<file path="src/rtl/poker_table_ctrl_if.sv">
// Bundle between the game controller and its environment (dealer, player array, renderer).
// master: environment side, drives the controls, banks and cards.
// slave:  controller side, drives latched cards, deal pulse and game status.
interface poker_table_ctrl_if #(
  parameter int unsigned NUM_PLAYERS = 4,
  parameter int unsigned BANK_W      = 8,
  parameter int unsigned CARD_W      = 6,
  parameter int unsigned HCNT_W      = 8,
  parameter int unsigned IDX_W       = 2
);
  localparam int unsigned CardsW = (2 * NUM_PLAYERS + 5) * CARD_W;

  logic                          start_game;
  logic                          next_hand_user;
  logic                          done_draw_screen;
  logic                          hand_done;
  logic [NUM_PLAYERS*BANK_W-1:0] banks;
  logic                          change;
  logic [CardsW-1:0]             cards_in;
  logic [CardsW-1:0]             cards_out;
  logic                          frame_tog;
  logic                          next_hand;
  logic [NUM_PLAYERS-1:0]        active_mask;
  logic [IDX_W-1:0]              button;
  logic [HCNT_W-1:0]             hand_count;
  logic                          game_over;
  logic [IDX_W-1:0]              winner;
  logic                          winner_valid;
  logic [2:0]                    state;

  modport master (
    output start_game, next_hand_user, done_draw_screen, hand_done, banks, change, cards_in,
    input  cards_out, frame_tog, next_hand, active_mask, button, hand_count, game_over,
           winner, winner_valid, state
  );

  modport slave (
    input  start_game, next_hand_user, done_draw_screen, hand_done, banks, change, cards_in,
    output cards_out, frame_tog, next_hand, active_mask, button, hand_count, game_over,
           winner, winner_valid, state
  );
endinterface

</file>
<file path="src/rtl/poker_table_ctrl.sv">
// N-player game sequencer: start, press/release per hand, deal pulse, wait for hand end,
// bust elimination with dealer-button rotation, and screen-redraw handshake. Independently
// latches dealer cards into a display-stable bank on every change strobe.
// Ports: clk_i, rst_ni (synchronous, active-low), bus (slave side of poker_table_ctrl_if).
// All outputs are registered.
module poker_table_ctrl #(
  parameter int unsigned NUM_PLAYERS = 4,
  parameter int unsigned BANK_W      = 8,
  parameter int unsigned CARD_W      = 6,
  parameter int unsigned HCNT_W      = 8,
  parameter int unsigned IDX_W       = 2
) (
  input logic             clk_i,
  input logic             rst_ni,
  poker_table_ctrl_if.slave bus
);
  localparam int unsigned CardsW = (2 * NUM_PLAYERS + 5) * CARD_W;

  localparam logic [2:0] StIdle    = 3'd0;
  localparam logic [2:0] StPress   = 3'd1;
  localparam logic [2:0] StRelease = 3'd2;
  localparam logic [2:0] StDeal    = 3'd3;
  localparam logic [2:0] StHand    = 3'd4;
  localparam logic [2:0] StCheck   = 3'd5;
  localparam logic [2:0] StDraw    = 3'd6;
  localparam logic [2:0] StOver    = 3'd7;

  logic [2:0]             state_q, state_d;
  logic [NUM_PLAYERS-1:0] mask_q, mask_d;
  logic [IDX_W-1:0]       button_q, button_d;
  logic [HCNT_W-1:0]      hcnt_q, hcnt_d;
  logic                   over_q, over_d;
  logic [IDX_W-1:0]       winner_q, winner_d;
  logic                   wvalid_q, wvalid_d;
  logic                   next_hand_q, next_hand_d;
  logic [CardsW-1:0]      cards_q, cards_d;
  logic                   tog_q, tog_d;

  logic [NUM_PLAYERS-1:0] new_mask;
  logic [IDX_W:0]         alive_cnt;
  logic [IDX_W-1:0]       next_btn;
  logic [IDX_W-1:0]       srch_idx;
  logic                   found;
  logic [IDX_W-1:0]       win_idx;

  // Survivor analysis; only consumed in StCheck.
  always_comb begin
    new_mask  = '0;
    alive_cnt = '0;
    win_idx   = '0;
    for (int unsigned i = 0; i < NUM_PLAYERS; i++) begin
      new_mask[i] = mask_q[i] & (|bus.banks[i*BANK_W +: BANK_W]);
      alive_cnt   = alive_cnt + {{IDX_W{1'b0}}, new_mask[i]};
      if (new_mask[i]) win_idx = IDX_W'(i);
    end
  end

  // Next surviving seat strictly after the current button, searching upward with wrap.
  always_comb begin
    next_btn = button_q;
    srch_idx = '0;
    found    = 1'b0;
    for (int unsigned k = 1; k < NUM_PLAYERS; k++) begin
      srch_idx = IDX_W'((32'(button_q) + k) % NUM_PLAYERS);
      if (!found && new_mask[srch_idx]) begin
        next_btn = srch_idx;
        found    = 1'b1;
      end
    end
  end

  always_comb begin
    state_d     = state_q;
    mask_d      = mask_q;
    button_d    = button_q;
    hcnt_d      = hcnt_q;
    over_d      = over_q;
    winner_d    = winner_q;
    wvalid_d    = wvalid_q;
    next_hand_d = 1'b0;

    case (state_q)
      StIdle, StOver: begin
        if (bus.start_game) begin
          state_d  = StPress;
          mask_d   = '1;
          button_d = '0;
          hcnt_d   = '0;
          over_d   = 1'b0;
          wvalid_d = 1'b0;
        end
      end
      StPress:   if (bus.next_hand_user) state_d = StRelease;
      StRelease: if (!bus.next_hand_user) state_d = StDeal;
      StDeal: begin
        state_d     = StHand;
        next_hand_d = 1'b1;
        if (hcnt_q != '1) hcnt_d = hcnt_q + HCNT_W'(1);
      end
      StHand: begin
        // next_hand_q marks the first HAND cycle; a stale hand_done level is ignored there.
        if (!next_hand_q && bus.hand_done) state_d = StCheck;
      end
      StCheck: begin
        mask_d = new_mask;
        if (alive_cnt >= (IDX_W+1)'(2)) begin
          state_d  = StDraw;
          button_d = next_btn;
        end else if (alive_cnt == (IDX_W+1)'(1)) begin
          state_d  = StOver;
          winner_d = win_idx;
          wvalid_d = 1'b1;
          over_d   = 1'b1;
        end else begin
          state_d  = StOver;
          winner_d = '0;
          wvalid_d = 1'b0;
          over_d   = 1'b1;
        end
      end
      StDraw:  if (bus.done_draw_screen) state_d = StPress;
      default: state_d = StIdle;
    endcase
  end

  always_comb begin
    cards_d = cards_q;
    tog_d   = tog_q;
    if (bus.change) begin
      cards_d = bus.cards_in;
      tog_d   = ~tog_q;
    end
  end

  always_ff @(posedge clk_i) begin
    if (!rst_ni) begin
      state_q     <= StIdle;
      mask_q      <= '0;
      button_q    <= '0;
      hcnt_q      <= '0;
      over_q      <= 1'b0;
      winner_q    <= '0;
      wvalid_q    <= 1'b0;
      next_hand_q <= 1'b0;
      cards_q     <= '0;
      tog_q       <= 1'b0;
    end else begin
      state_q     <= state_d;
      mask_q      <= mask_d;
      button_q    <= button_d;
      hcnt_q      <= hcnt_d;
      over_q      <= over_d;
      winner_q    <= winner_d;
      wvalid_q    <= wvalid_d;
      next_hand_q <= next_hand_d;
      cards_q     <= cards_d;
      tog_q       <= tog_d;
    end
  end

  assign bus.cards_out    = cards_q;
  assign bus.frame_tog    = tog_q;
  assign bus.next_hand    = next_hand_q;
  assign bus.active_mask  = mask_q;
  assign bus.button       = button_q;
  assign bus.hand_count   = hcnt_q;
  assign bus.game_over    = over_q;
  assign bus.winner       = winner_q;
  assign bus.winner_valid = wvalid_q;
  assign bus.state        = state_q;
endmodule

</file>
<file path="src/flat_wrapper.sv">
// flat-port wrapper written by rule: the top's interface ports become plain ports
module poker_table_ctrl_flat 
#(
  parameter int unsigned NUM_PLAYERS = 4,
  parameter int unsigned BANK_W      = 8,
  parameter int unsigned CARD_W      = 6,
  parameter int unsigned HCNT_W      = 8,
  parameter int unsigned IDX_W       = 2
)
  (clk_i, rst_ni, bus_start_game, bus_next_hand_user, bus_done_draw_screen, bus_hand_done, bus_banks, bus_change, bus_cards_in, bus_cards_out, bus_frame_tog, bus_next_hand, bus_active_mask, bus_button, bus_hand_count, bus_game_over, bus_winner, bus_winner_valid, bus_state);
  poker_table_ctrl_if #(.NUM_PLAYERS(NUM_PLAYERS), .BANK_W(BANK_W), .CARD_W(CARD_W), .HCNT_W(HCNT_W), .IDX_W(IDX_W)) bus_i ();
  input logic clk_i;
  input logic rst_ni;
  input wire logic [$bits(bus_i.start_game)-1:0] bus_start_game;
  input wire logic [$bits(bus_i.next_hand_user)-1:0] bus_next_hand_user;
  input wire logic [$bits(bus_i.done_draw_screen)-1:0] bus_done_draw_screen;
  input wire logic [$bits(bus_i.hand_done)-1:0] bus_hand_done;
  input wire logic [$bits(bus_i.banks)-1:0] bus_banks;
  input wire logic [$bits(bus_i.change)-1:0] bus_change;
  input wire logic [$bits(bus_i.cards_in)-1:0] bus_cards_in;
  output wire logic [$bits(bus_i.cards_out)-1:0] bus_cards_out;
  output wire logic [$bits(bus_i.frame_tog)-1:0] bus_frame_tog;
  output wire logic [$bits(bus_i.next_hand)-1:0] bus_next_hand;
  output wire logic [$bits(bus_i.active_mask)-1:0] bus_active_mask;
  output wire logic [$bits(bus_i.button)-1:0] bus_button;
  output wire logic [$bits(bus_i.hand_count)-1:0] bus_hand_count;
  output wire logic [$bits(bus_i.game_over)-1:0] bus_game_over;
  output wire logic [$bits(bus_i.winner)-1:0] bus_winner;
  output wire logic [$bits(bus_i.winner_valid)-1:0] bus_winner_valid;
  output wire logic [$bits(bus_i.state)-1:0] bus_state;
  assign bus_i.start_game = bus_start_game;
  assign bus_i.next_hand_user = bus_next_hand_user;
  assign bus_i.done_draw_screen = bus_done_draw_screen;
  assign bus_i.hand_done = bus_hand_done;
  assign bus_i.banks = bus_banks;
  assign bus_i.change = bus_change;
  assign bus_i.cards_in = bus_cards_in;
  assign bus_cards_out = bus_i.cards_out;
  assign bus_frame_tog = bus_i.frame_tog;
  assign bus_next_hand = bus_i.next_hand;
  assign bus_active_mask = bus_i.active_mask;
  assign bus_button = bus_i.button;
  assign bus_hand_count = bus_i.hand_count;
  assign bus_game_over = bus_i.game_over;
  assign bus_winner = bus_i.winner;
  assign bus_winner_valid = bus_i.winner_valid;
  assign bus_state = bus_i.state;
  poker_table_ctrl #(.NUM_PLAYERS(NUM_PLAYERS), .BANK_W(BANK_W), .CARD_W(CARD_W), .HCNT_W(HCNT_W), .IDX_W(IDX_W)) u_core (.clk_i(clk_i), .rst_ni(rst_ni), .bus(bus_i));
endmodule
</file>
<file path="config.mk">
export PLATFORM = asap7
export DESIGN_NAME = poker_table_ctrl_flat
export DESIGN_NICKNAME = d
export VERILOG_FILES = /design/src/rtl/poker_table_ctrl_if.sv /design/src/rtl/poker_table_ctrl.sv /design/src/flat_wrapper.sv
export SDC_FILE = /design/constraint.sdc
export NUM_CORES = 1
export LEC_CHECK = 0
export CORE_MARGIN = 2.5
export CORE_UTILIZATION = 55
export CORNER = BC
export CTS_CLUSTER_SIZE = 28
export DETAILED_ROUTE_END_ITERATION = 10
export DONT_BUFFER_PORTS = 1
export PLACE_DENSITY = 0.73
export SYNTH_ARGS = -nofsm -noshare
export SYNTH_HDL_FRONTEND = slang
export SYNTH_SLANG_ARGS = --single-unit
</file>
<file path="constraint.sdc">
# times in ps, capacitances in fF
create_clock -name clk_i -period 510 [get_ports clk_i]
set_input_delay 51 -clock clk_i [delete_from_list [all_inputs] [get_ports clk_i]]
set_output_delay 51 -clock clk_i [all_outputs]
set_load 1 [all_outputs]
</file>
==> results of run 1 <==
[registers in the layout, indices dropped and copies added (netlist names)]
name and count:
u_core.bus.state 3, u_core.bus.button 2, u_core.bus.game_over 1, u_core.bus.cards_out 78, u_core.bus.hand_count 8, u_core.bus.active_mask 4, u_core.bus.winner 2, u_core.bus.next_hand 1
u_core.bus.winner_valid 1, u_core.bus.frame_tog 1
[cells in the final DEF, fill, tap and decap left out, types with 2 or more instances in the layout]
cell and count:
INVx1 181, DFFHQNx1 101, NAND2x1 84, OA211x2 83
OA21x2 19, OR4x1 15, AND2x2 9, BUFx4 9
AND3x1 8, NOR2x1 8, AND4x1 7, AO21x1 6
OR2x2 6, INVx2 5, OR3x1 5, AOI21x1 5
AO32x1 4, INVx3 3, OAI21x1 3, XNOR2x2 2
OR5x1 2, AO33x2 2, OA33x2 2, AOI211x1 2
AND5x1 2, AO21x2 2, BUFx4f 2
[critical path, stage by stage, from the launching register on]
cell	delay, ps
DFFHQNx1	37
INVx1	19
OA21x2	26
XNOR2x2	29
FAx1	25
INVx1	12
OA211x2	38
OA211x2	30
OA21x2	17
[routing by layer]
metal  global-route usage (%)  up-vias  wire, um
M4                       6.98      118       331
M5                       5.21        0       203
M7                          0        -         0
M3                       11.5      435       616
M6                          0        0         0
M1                          -     1865         -
M2                       13.9     2403       533
[kinds of logic after synthesis]
family / Yosys count / share of synthesized area [%]
buf+inv: 222 / 15.7
simple gates: 149 / 19.4
compound gates: 132 / 22.0
flops: 101 / 42.1
xor+xnor: 2 / 0.459
fa+ha+maj: 1 / 0.292
[per-stage QoR]
step / setup WS [ps] / hold slack (ps) / util (%)
finish: 278 / 8.30 / 57.2
global route: 272 / 5.61 / 57.2
CTS: 279 / 6.43 / 57.2
detailed placement: 251 / 42.0 / 56.0
global placement: 254 / 41.5 / 56.0
floorplan: 249 / 39.3 / -
[worst paths after layout]
check | to | cells past startpoint
hold reg to reg | u_core.bus.active_mask[3]$_SDFFE_PN0P_ | 1
setup reg to reg | u_core.bus.winner[1]$_SDFFE_PN0P_ | 8
setup / recovery | u_core.bus.winner[1]$_SDFFE_PN0P_ | 8
hold / removal | u_core.bus.active_mask[3]$_SDFFE_PN0P_ | 2
[final cells by class]
cell class / instances / area [um^2]
clock buffer: 12 / 1.22
clock inverter: 3 / 0.248
fill: 688 / 53.2
inverter: 187 / 8.28
multi-input combinational: 284 / 29.5
sequential: 101 / 29.5
tap: 82 / 2.39
[power by group]
| part | internal [mW] | total (mW) | switching [mW] |
|---|---|---|---|
| registers | 0.325 | 0.341 | 0.0166 |
| logic | 0.0700 | 0.152 | 0.0825 |
| clock network | 0.0580 | 0.157 | 0.0988 |
==> flow_summary.json, run 1 <==
{
  "regToRegSetupSlack_ps": 278,
  "min_period_ps": 232,
  "cp_max_fo": 7,
  "outcome": "finished, final reports clean",
  "clock_sinks": 101,
  "yosys.area.top_type": "DFFHQNx1",
  "portBuffers": 0,
  "place_congestion": 0.555,
  "drt-total-wl_um": 1690,
  "synth_cell_type_count": 36,
  "synthCells": 607,
  "max-slew-margin-rel_pct": 21.7,
  "num_vias": 4821,
  "cap_violations": 0,
  "fin_area_um2": 71.1,
  "synth.most_common_cell": "INVx1",
  "die_x_um": 16.3,
  "finClkSkew_ps": 3.36,
  "worstPathArrival_ps": 284,
  "avgSynthCellArea_um2": 0.115,
  "fmax_ghz": 4.30,
  "syn_to_final_growth_pct": 1.65,
  "placed_cell_area_um2": 69.6,
  "worstSetupPathType": "reg -> reg",
  "grt_pass1_vias": 4543,
  "crit_start": "u_core.bus.active_mask[0]$_SDFFE_PN0P_",
  "cts_buffer_depth": 2,
  "antenna_cells": 0,
  "synth_top_area_share_pct": 42.1,
  "cts_setup_buffers": 0,
  "routed_via_density": 7.21,
  "die-area_um2": 265,
  "async_reset_ff_share_pct": 0,
  "rows": 41,
  "yosys_warnings": 1,
  "cts.clk_slew.worst_paths_ps": 22,
  "tritoncts": "built",
  "ys_top_cells_by_area": "DFFHQNx1, OA211x2, INVx1",
  "finalHoldViolCount": 0,
  "synth_flop_cell": "DFFHQNx1",
  "synthTopCellsByCount": "INVx1, DFFHQNx1, NAND2x1, OA211x2, BUFx2",
  "maxSlewViolCount": 0,
  "finalSetupViolCount": 0,
  "leakage_nw": 41.5,
  "postCtsResizedCells": 0,
  "hold_start": "bus_start_game",
  "nets": 701,
  "first_iter_violations": 277,
  "crit_path_start_kind": "flip-flop",
  "rsz0062_at_grt": "false",
  "ios": 218,
  "syn-num-nets": 725,
  "dp_hpwl_um": 1330,
  "syn_area_um2": 70.0,
  "place_inst": 654,
  "crit_required_ps": 562,
  "cp-end-kind": "flip-flop",
  "grt_use_total_pct": 7.46,
  "gr-total-overflow": 0,
  "hp-class": "in -> reg",
  "firstDrtPassIters": 4,
  "reg2reg_from": "u_core.bus.active_mask[0]$_SDFFE_PN0P_",
  "postCtsHoldBufs": 0,
  "cts_root_buffer": "BUFx4",
  "tns_ps": 0,
  "drive_above_1_share_pct": 25.6,
  "stdcell_count": 669,
  "start_util_pct": 56.3,
  "seq_area_frac_synth_pct": 42.1,
  "tightestPinTransition_ps": 250,
  "power_mw": 0.651,
  "cts_buffers": 9,
  "ant_nets": 0,
  "ir_worst_vdd_uv": 5000,
  "core_um2": 124,
  "grt_max_degree": 158,
  "min_period_over_period_pct": 45.6,
  "drc": 0,
  "chipHeight_um": 16.3,
  "ys_seq_elements": 101,
  "wire_per_inst_um": 2.52,
  "grt_pass1_wl_um": 2480,
  "cts_max_level": 3,
  "clock_latency_ps": 49,
  "cellPowerDensity_nw_per_um2": 9150
}
(Power assumes the default switching activity.)
==> run 2: changes to the inputs <==
clock period = 230 ps   (was 510 ps; I/O delays follow)
==> run 2 against run 1 <==
  * Critical endpoint unchanged
  * Utilization is 6.4 points higher
  * Clock-buffer cell count grew 2
  * Non-clock buffer count up 106
  * First-iteration DRC count shrank 29%
==> flow_summary.json, run 2 (synthesis gave the netlist of run 1 again) <==
{
  "portBuffers": 0,
  "clock_latency_ps": 49,
  "rows": 41,
  "crit_required_ps": 279,
  "fmax_ghz": 4.70,
  "max-slew-margin-rel_pct": 19.3,
  "gr-total-overflow": 0,
  "cts_setup_buffers": 0,
  "drt-m2-wl_um": 563,
  "num_vias": 5367,
  "die-area_um2": 265,
  "drc": 0,
  "cellPowerDensity_nw_per_um2": 19600,
  "cp_max_fo": 7,
  "cap_violations": 0,
  "start_util_pct": 56.3,
  "finalHoldViolCount": 0,
  "crit_path_start_kind": "flip-flop",
  "fin_area_um2": 79.1,
  "syn_to_final_growth_pct": 13.1,
  "finClkSkew_ps": 3.25,
  "nets": 807,
  "hp-class": "in -> reg",
  "leakage_nw": 46.7,
  "first_iter_violations": 198,
  "min_period_over_period_pct": 92.5,
  "min_period_ps": 213,
  "power_mw": 1.55,
  "worstPathArrival_ps": 261,
  "cts.clk_slew.worst_paths_ps": 21,
  "sw_frac_of_total_pct": 30.8,
  "internal-power_mw": 1.08,
  "p_sw_mw": 0.478,
  "worstSetupPathType": "reg -> reg",
  "cts_max_level": 3,
  "setup_slack_ps": 17.4,
  "mostFrequentLayoutCell": "INVx1",
  "cts_buffer_depth": 2,
  "ios": 218,
  "place_inst": 665,
  "die_x_um": 16.3,
  "stdcell_count": 776,
  "routed_via_density": 6.92,
  "grt_use_total_pct": 8.13,
  "firstDrtPassIters": 4,
  "fin_util_pct": 63.6,
  "clkPwrFrac_pct": 23.4,
  "grt_pass1_wl_um": 2720,
  "ir_worst_vdd_uv": 11900,
  "tns_ps": 0,
  "outcome": "finished, final reports clean",
  "core_um2": 124,
  "seq_power_share_pct": 48.1,
  "tritoncts": "built",
  "finalSetupViolCount": 0,
  "drt-total-wl_um": 1860,
  "m3_length_um": 765,
  "placed_cell_area_um2": 70.6,
  "dp_hpwl_um": 1330,
  "layout_common_cells": "INVx1, DFFHQNx1, BUFx2, NAND2x1, OA211x2",
  "ant_nets": 0,
  "grt_max_degree": 108,
  "cts_buffers": 9,
  "maxSlewViolCount": 0,
  "grt_pass1_vias": 5000,
  "chipHeight_um": 16.3,
  "drive_above_1_share_pct": 37.0,
  "antenna_cells": 0,
  "place_congestion": 0.535,
  "holdWs_ps": 3.15,
  "wire_per_inst_um": 2.40,
  "pre_cts_ws_ps": 5.16,
  "largest_reg_flops": 78,
  "route.m4.wl_um": 355,
  "cp-end-kind": "flip-flop",
  "cts_root_buffer": "BUFx4",
  "tightestPinTransition_ps": 258,
  "pwr-share-comb_pct": 28.6,
  "clock_sinks": 101,
  "rsz0062_at_grt": "false"
}
==> run 2: changes by cell type in the layout (fill, tap and decap cells not counted), sizes merged <==
cell  change
BUF     +108
INV       -1
==> run 2: routing by layer <==
layer	global-route usage, %	part of all wire [%]
M6	0	0
M5	4.55	9.5
M2	14.4	30
M4	7.14	19
M3	14.4	41
M7	0	0
==> run 2: power by group through the flow <==
stage                     Clock, mW  Sequential (mW)  Combinational (mW)
final                         0.363            0.747               0.444
after global placement            0            0.771               0.375
after CTS                     0.369            0.747               0.436
after detailed placement          0            0.772               0.377
after global routing          0.385            0.749               0.464
after floorplan                   0            0.763               0.356
==> run 2: what timing repair did <==
item | 4_1_cts | 5_1_grt
endpoints found under the hold margin | 95 | 2
gates resized for setup | 0 | 0
hold buffers | 91 | 4
setup endpoints to repair | 0 | 0
==> run 2: area by class of cell <==
class,count,area [um^2]
clock inverters,2,0.190
inverters,187,8.28
clock buffers,14,1.41
well taps,82,2.39
repair buffers,106,7.89
multi-input cells,284,29.5
fillers,589,45.2
flip-flops and latches,101,29.5
==> run 2: path summary, 6_finish.rpt <==
kind,cells past startpoint,end,slack [ps],startpoint
worst max-delay path,8,u_core.bus.winner[1]$_SDFFE_PN0P_,17,u_core.bus.active_mask[1]$_SDFFE_PN0P_
worst min-delay path,1,u_core.bus.cards_out[33]$_SDFFE_PN0P_,3,bus_change
worst max register to register,8,u_core.bus.winner[1]$_SDFFE_PN0P_,17,u_core.bus.active_mask[1]$_SDFFE_PN0P_
worst min register to register,1,u_core.bus.hand_count[2]$_SDFFE_PN0P_,42,u_core.bus.hand_count[2]$_SDFFE_PN0P_
==> run 2: worst max-delay path, stage by stage (launching register included) <==
cell,delay (ps)
DFFHQNx1,36
INVx1,10
OA21x2,19
XNOR2x2,27
FAx1,22
INVx1,12
OA211x2,38
OA211x2,31
OA21x2,17
==> run 3: changes to the inputs <==
==> constraint.sdc (replaced) <==
# times in ps, capacitances in fF
create_clock -name clk_i -period 230 [get_ports clk_i]
set_input_delay 11.5 -clock clk_i [delete_from_list [all_inputs] [get_ports clk_i]]
set_output_delay 11.5 -clock clk_i [all_outputs]
set_load 1 [all_outputs]
==> run 3 against run 2 <==
  * The run now ends with negative hold slack unresolved
  * Critical path type unchanged
  * Global-route usage about the same
  * Critical endpoint unchanged
  * First-iteration DRC count is 10% higher
  * Highest routed layer unchanged
  * Sequential power up 0.9%
  * Flip-flop and latch count did not move
  * Power increased by 1.8%
  * Die area is the same
  * Register-to-register slack worse by 8 ps
==> flow_summary.json, run 3 (synthesis gave the netlist of run 1 again) <==
{
  "outcome": "complete, but fails checks",
  "violations": "negative hold slack",
  "worstPathArrival_ps": 271,
  "m3_length_um": 877,
  "cellPowerDensity_nw_per_um2": 18100,
  "portBuffers": 0,
  "clock_sinks": 101,
  "path_cells": "INVx2 > OA21x2 > XNOR2x2 > FAx1 > INVx1 > OA211x2 > OA211x2 > OA21x2",
  "drt-m2-wl_um": 597,
  "start_util_pct": 56.3,
  "nets": 925,
  "worstSetupPathType": "reg -> reg",
  "wire_per_inst_um": 2.25,
  "cap_violations": 0,
  "tightestPinTransition_ps": 258,
  "fmax_ghz": 4.52,
  "leakage_nw": 52.2,
  "cts_buffer_depth": 2,
  "cp-end-kind": "flip-flop",
  "crit_buf_inv": 2,
  "route.m4.wl_um": 349,
  "drc": 0,
  "min_period_over_period_pct": 96.1,
  "ios": 218,
  "holdPathEnd": "u_core.bus.cards_out[29]$_SDFFE_PN0P_",
  "dp_hpwl_um": 1330,
  "r2r_cells": 8,
  "mostFrequentLayoutCell": "BUFx2",
  "cts_buffers": 9,
  "cts_max_level": 3,
  "grt_max_degree": 99,
  "regToRegSetupSlack_ps": 9,
  "hp-class": "in -> reg",
  "ant_nets": 0,
  "tns_ps": 0,
  "grt_pass1_wl_um": 2710,
  "syn_to_final_growth_pct": 25.1,
  "first_iter_violations": 218,
  "rows": 41,
  "die_x_um": 16.3,
  "holdWs_ps": -2.99,
  "grt_pass1_vias": 5087,
  "num_vias": 5914,
  "hold_start": "bus_change",
  "ir_worst_vdd_uv": 10500,
  "hold_depth": 2,
  "antenna_cells": 0,
  "core_um2": 124,
  "cts_root_buffer": "BUFx4",
  "place_congestion": 0.569,
  "reg2reg_from": "u_core.bus.active_mask[0]$_SDFFE_PN0P_",
  "routed_via_density": 6.64,
  "largest_reg_flops": 78,
  "critPathTopFamily": "compound AO/OA/AOI/OAI gates",
  "cp_slowest_cell": "DFFHQNx1",
  "layout_common_cells": "BUFx2, INVx1, DFFHQNx1, NAND2x1, OA211x2",
  "grt_use_total_pct": 8.15,
  "chipHeight_um": 16.3,
  "crit_path_start_kind": "flip-flop",
  "clock_latency_ps": 49,
  "cp_max_fo": 7,
  "top_layer": "M5",
  "drt-total-wl_um": 2000,
  "max-slew-margin-rel_pct": 19.4,
  "gr-total-overflow": 0,
  "die-area_um2": 265,
  "finalSetupViolCount": 0,
  "cts_setup_buffers": 0,
  "min_period_ps": 221,
  "rsz0062_at_grt": "false",
  "crit_path_max_incr_delay_ps": 40,
  "cts.clk_slew.worst_paths_ps": 21,
  "crit_required_ps": 280,
  "tritoncts": "built",
  "maxSlewViolCount": 0,
  "finClkSkew_ps": 3.52,
  "finalHoldViolCount": 4,
  "drive_above_1_share_pct": 46.2,
  "timing.rr.end": "u_core.bus.winner[1]$_SDFFE_PN0P_",
  "firstDrtPassIters": 4
}
run 3: cell types whose count changed in the layout (fill, tap and decap cells not counted), sizes merged:
cell	delta
INV	-1
BUF	+116
run 3: repair_timing:
action / in CTS / in global routing
gates resized for setup: 0 / 0
endpoints found under the hold margin: 96 / 32
endpoints found under the setup margin: 0 / 0
hold buffers: 138 / 78
run 3: worst max path at each step:
stage	start	end	slack [ps]	cells after the start
after global routing	u_core.bus.active_mask[0]$_SDFFE_PN0P_	u_core.bus.winner[1]$_SDFFE_PN0P_	3	8
after global placement	u_core.bus.active_mask[0]$_SDFFE_PN0P_	u_core.bus.winner[1]$_SDFFE_PN0P_	11	8
after detailed placement	u_core.bus.active_mask[0]$_SDFFE_PN0P_	u_core.bus.winner[1]$_SDFFE_PN0P_	8	8
after floorplan	u_core.bus.active_mask[0]$_SDFFE_PN0P_	u_core.bus.winner[1]$_SDFFE_PN0P_	0.2	9
after CTS	u_core.bus.active_mask[0]$_SDFFE_PN0P_	u_core.bus.winner[1]$_SDFFE_PN0P_	10	8
final	u_core.bus.active_mask[0]$_SDFFE_PN0P_	u_core.bus.winner[1]$_SDFFE_PN0P_	9	8
run 3: per-stage QoR:
step / instance area [um^2] / setup WS, ps / power (mW) / utilization, % / std cells
2_1_floorplan: 70.0 / 0.157 / 1.12 / - / 607
3_3_place_gp: 70.4 / 11.4 / 1.14 / 56.6 / 662
3_5_place_dp: 70.4 / 7.70 / 1.14 / 56.6 / 662
4_1_cts: 81.8 / 10.4 / 1.55 / 65.8 / 813
5_1_grt: 87.5 / 3.16 / 1.63 / 70.4 / 891
6_report: 87.5 / 8.86 / 1.58 / 70.4 / 891
run 3: worst reg2reg max path, stage by stage, from the launching register on:
cell and delay (ps):
DFFHQNx1 40, INVx2 8, OA21x2 22, XNOR2x2 30, FAx1 24, INVx1 13, OA211x2 38, OA211x2 30
OA21x2 17
run 3: final cells by class:
cell class                 count  area [um^2]
fill                         577         36.8
inverter                     187         8.31
clock buffer                  12         1.30
multi-input combinational    284         29.5
timing repair buffer         224         16.4
tap                           82         2.39
clock inverter                 1        0.102
sequential                   101         29.5
run 3: power by group:
part | switching (mW) | internal, mW
registers | 0.0337 | 0.720
logic | 0.236 | 0.246
clock network | 0.208 | 0.138
total | 0.478 | 1.10
run 3: metal layers:
| layer | track usage [%] | vias to the layer above |
|---|---|---|
| M3 | 14.6 | 534 |
| M2 | 14.4 | 2930 |
| M4 | 6.64 | 139 |
| M1 | - | 2311 |
| M7 | 0 | - |
| M6 | 0 | 0 |
| M5 | 5.07 | 0 |
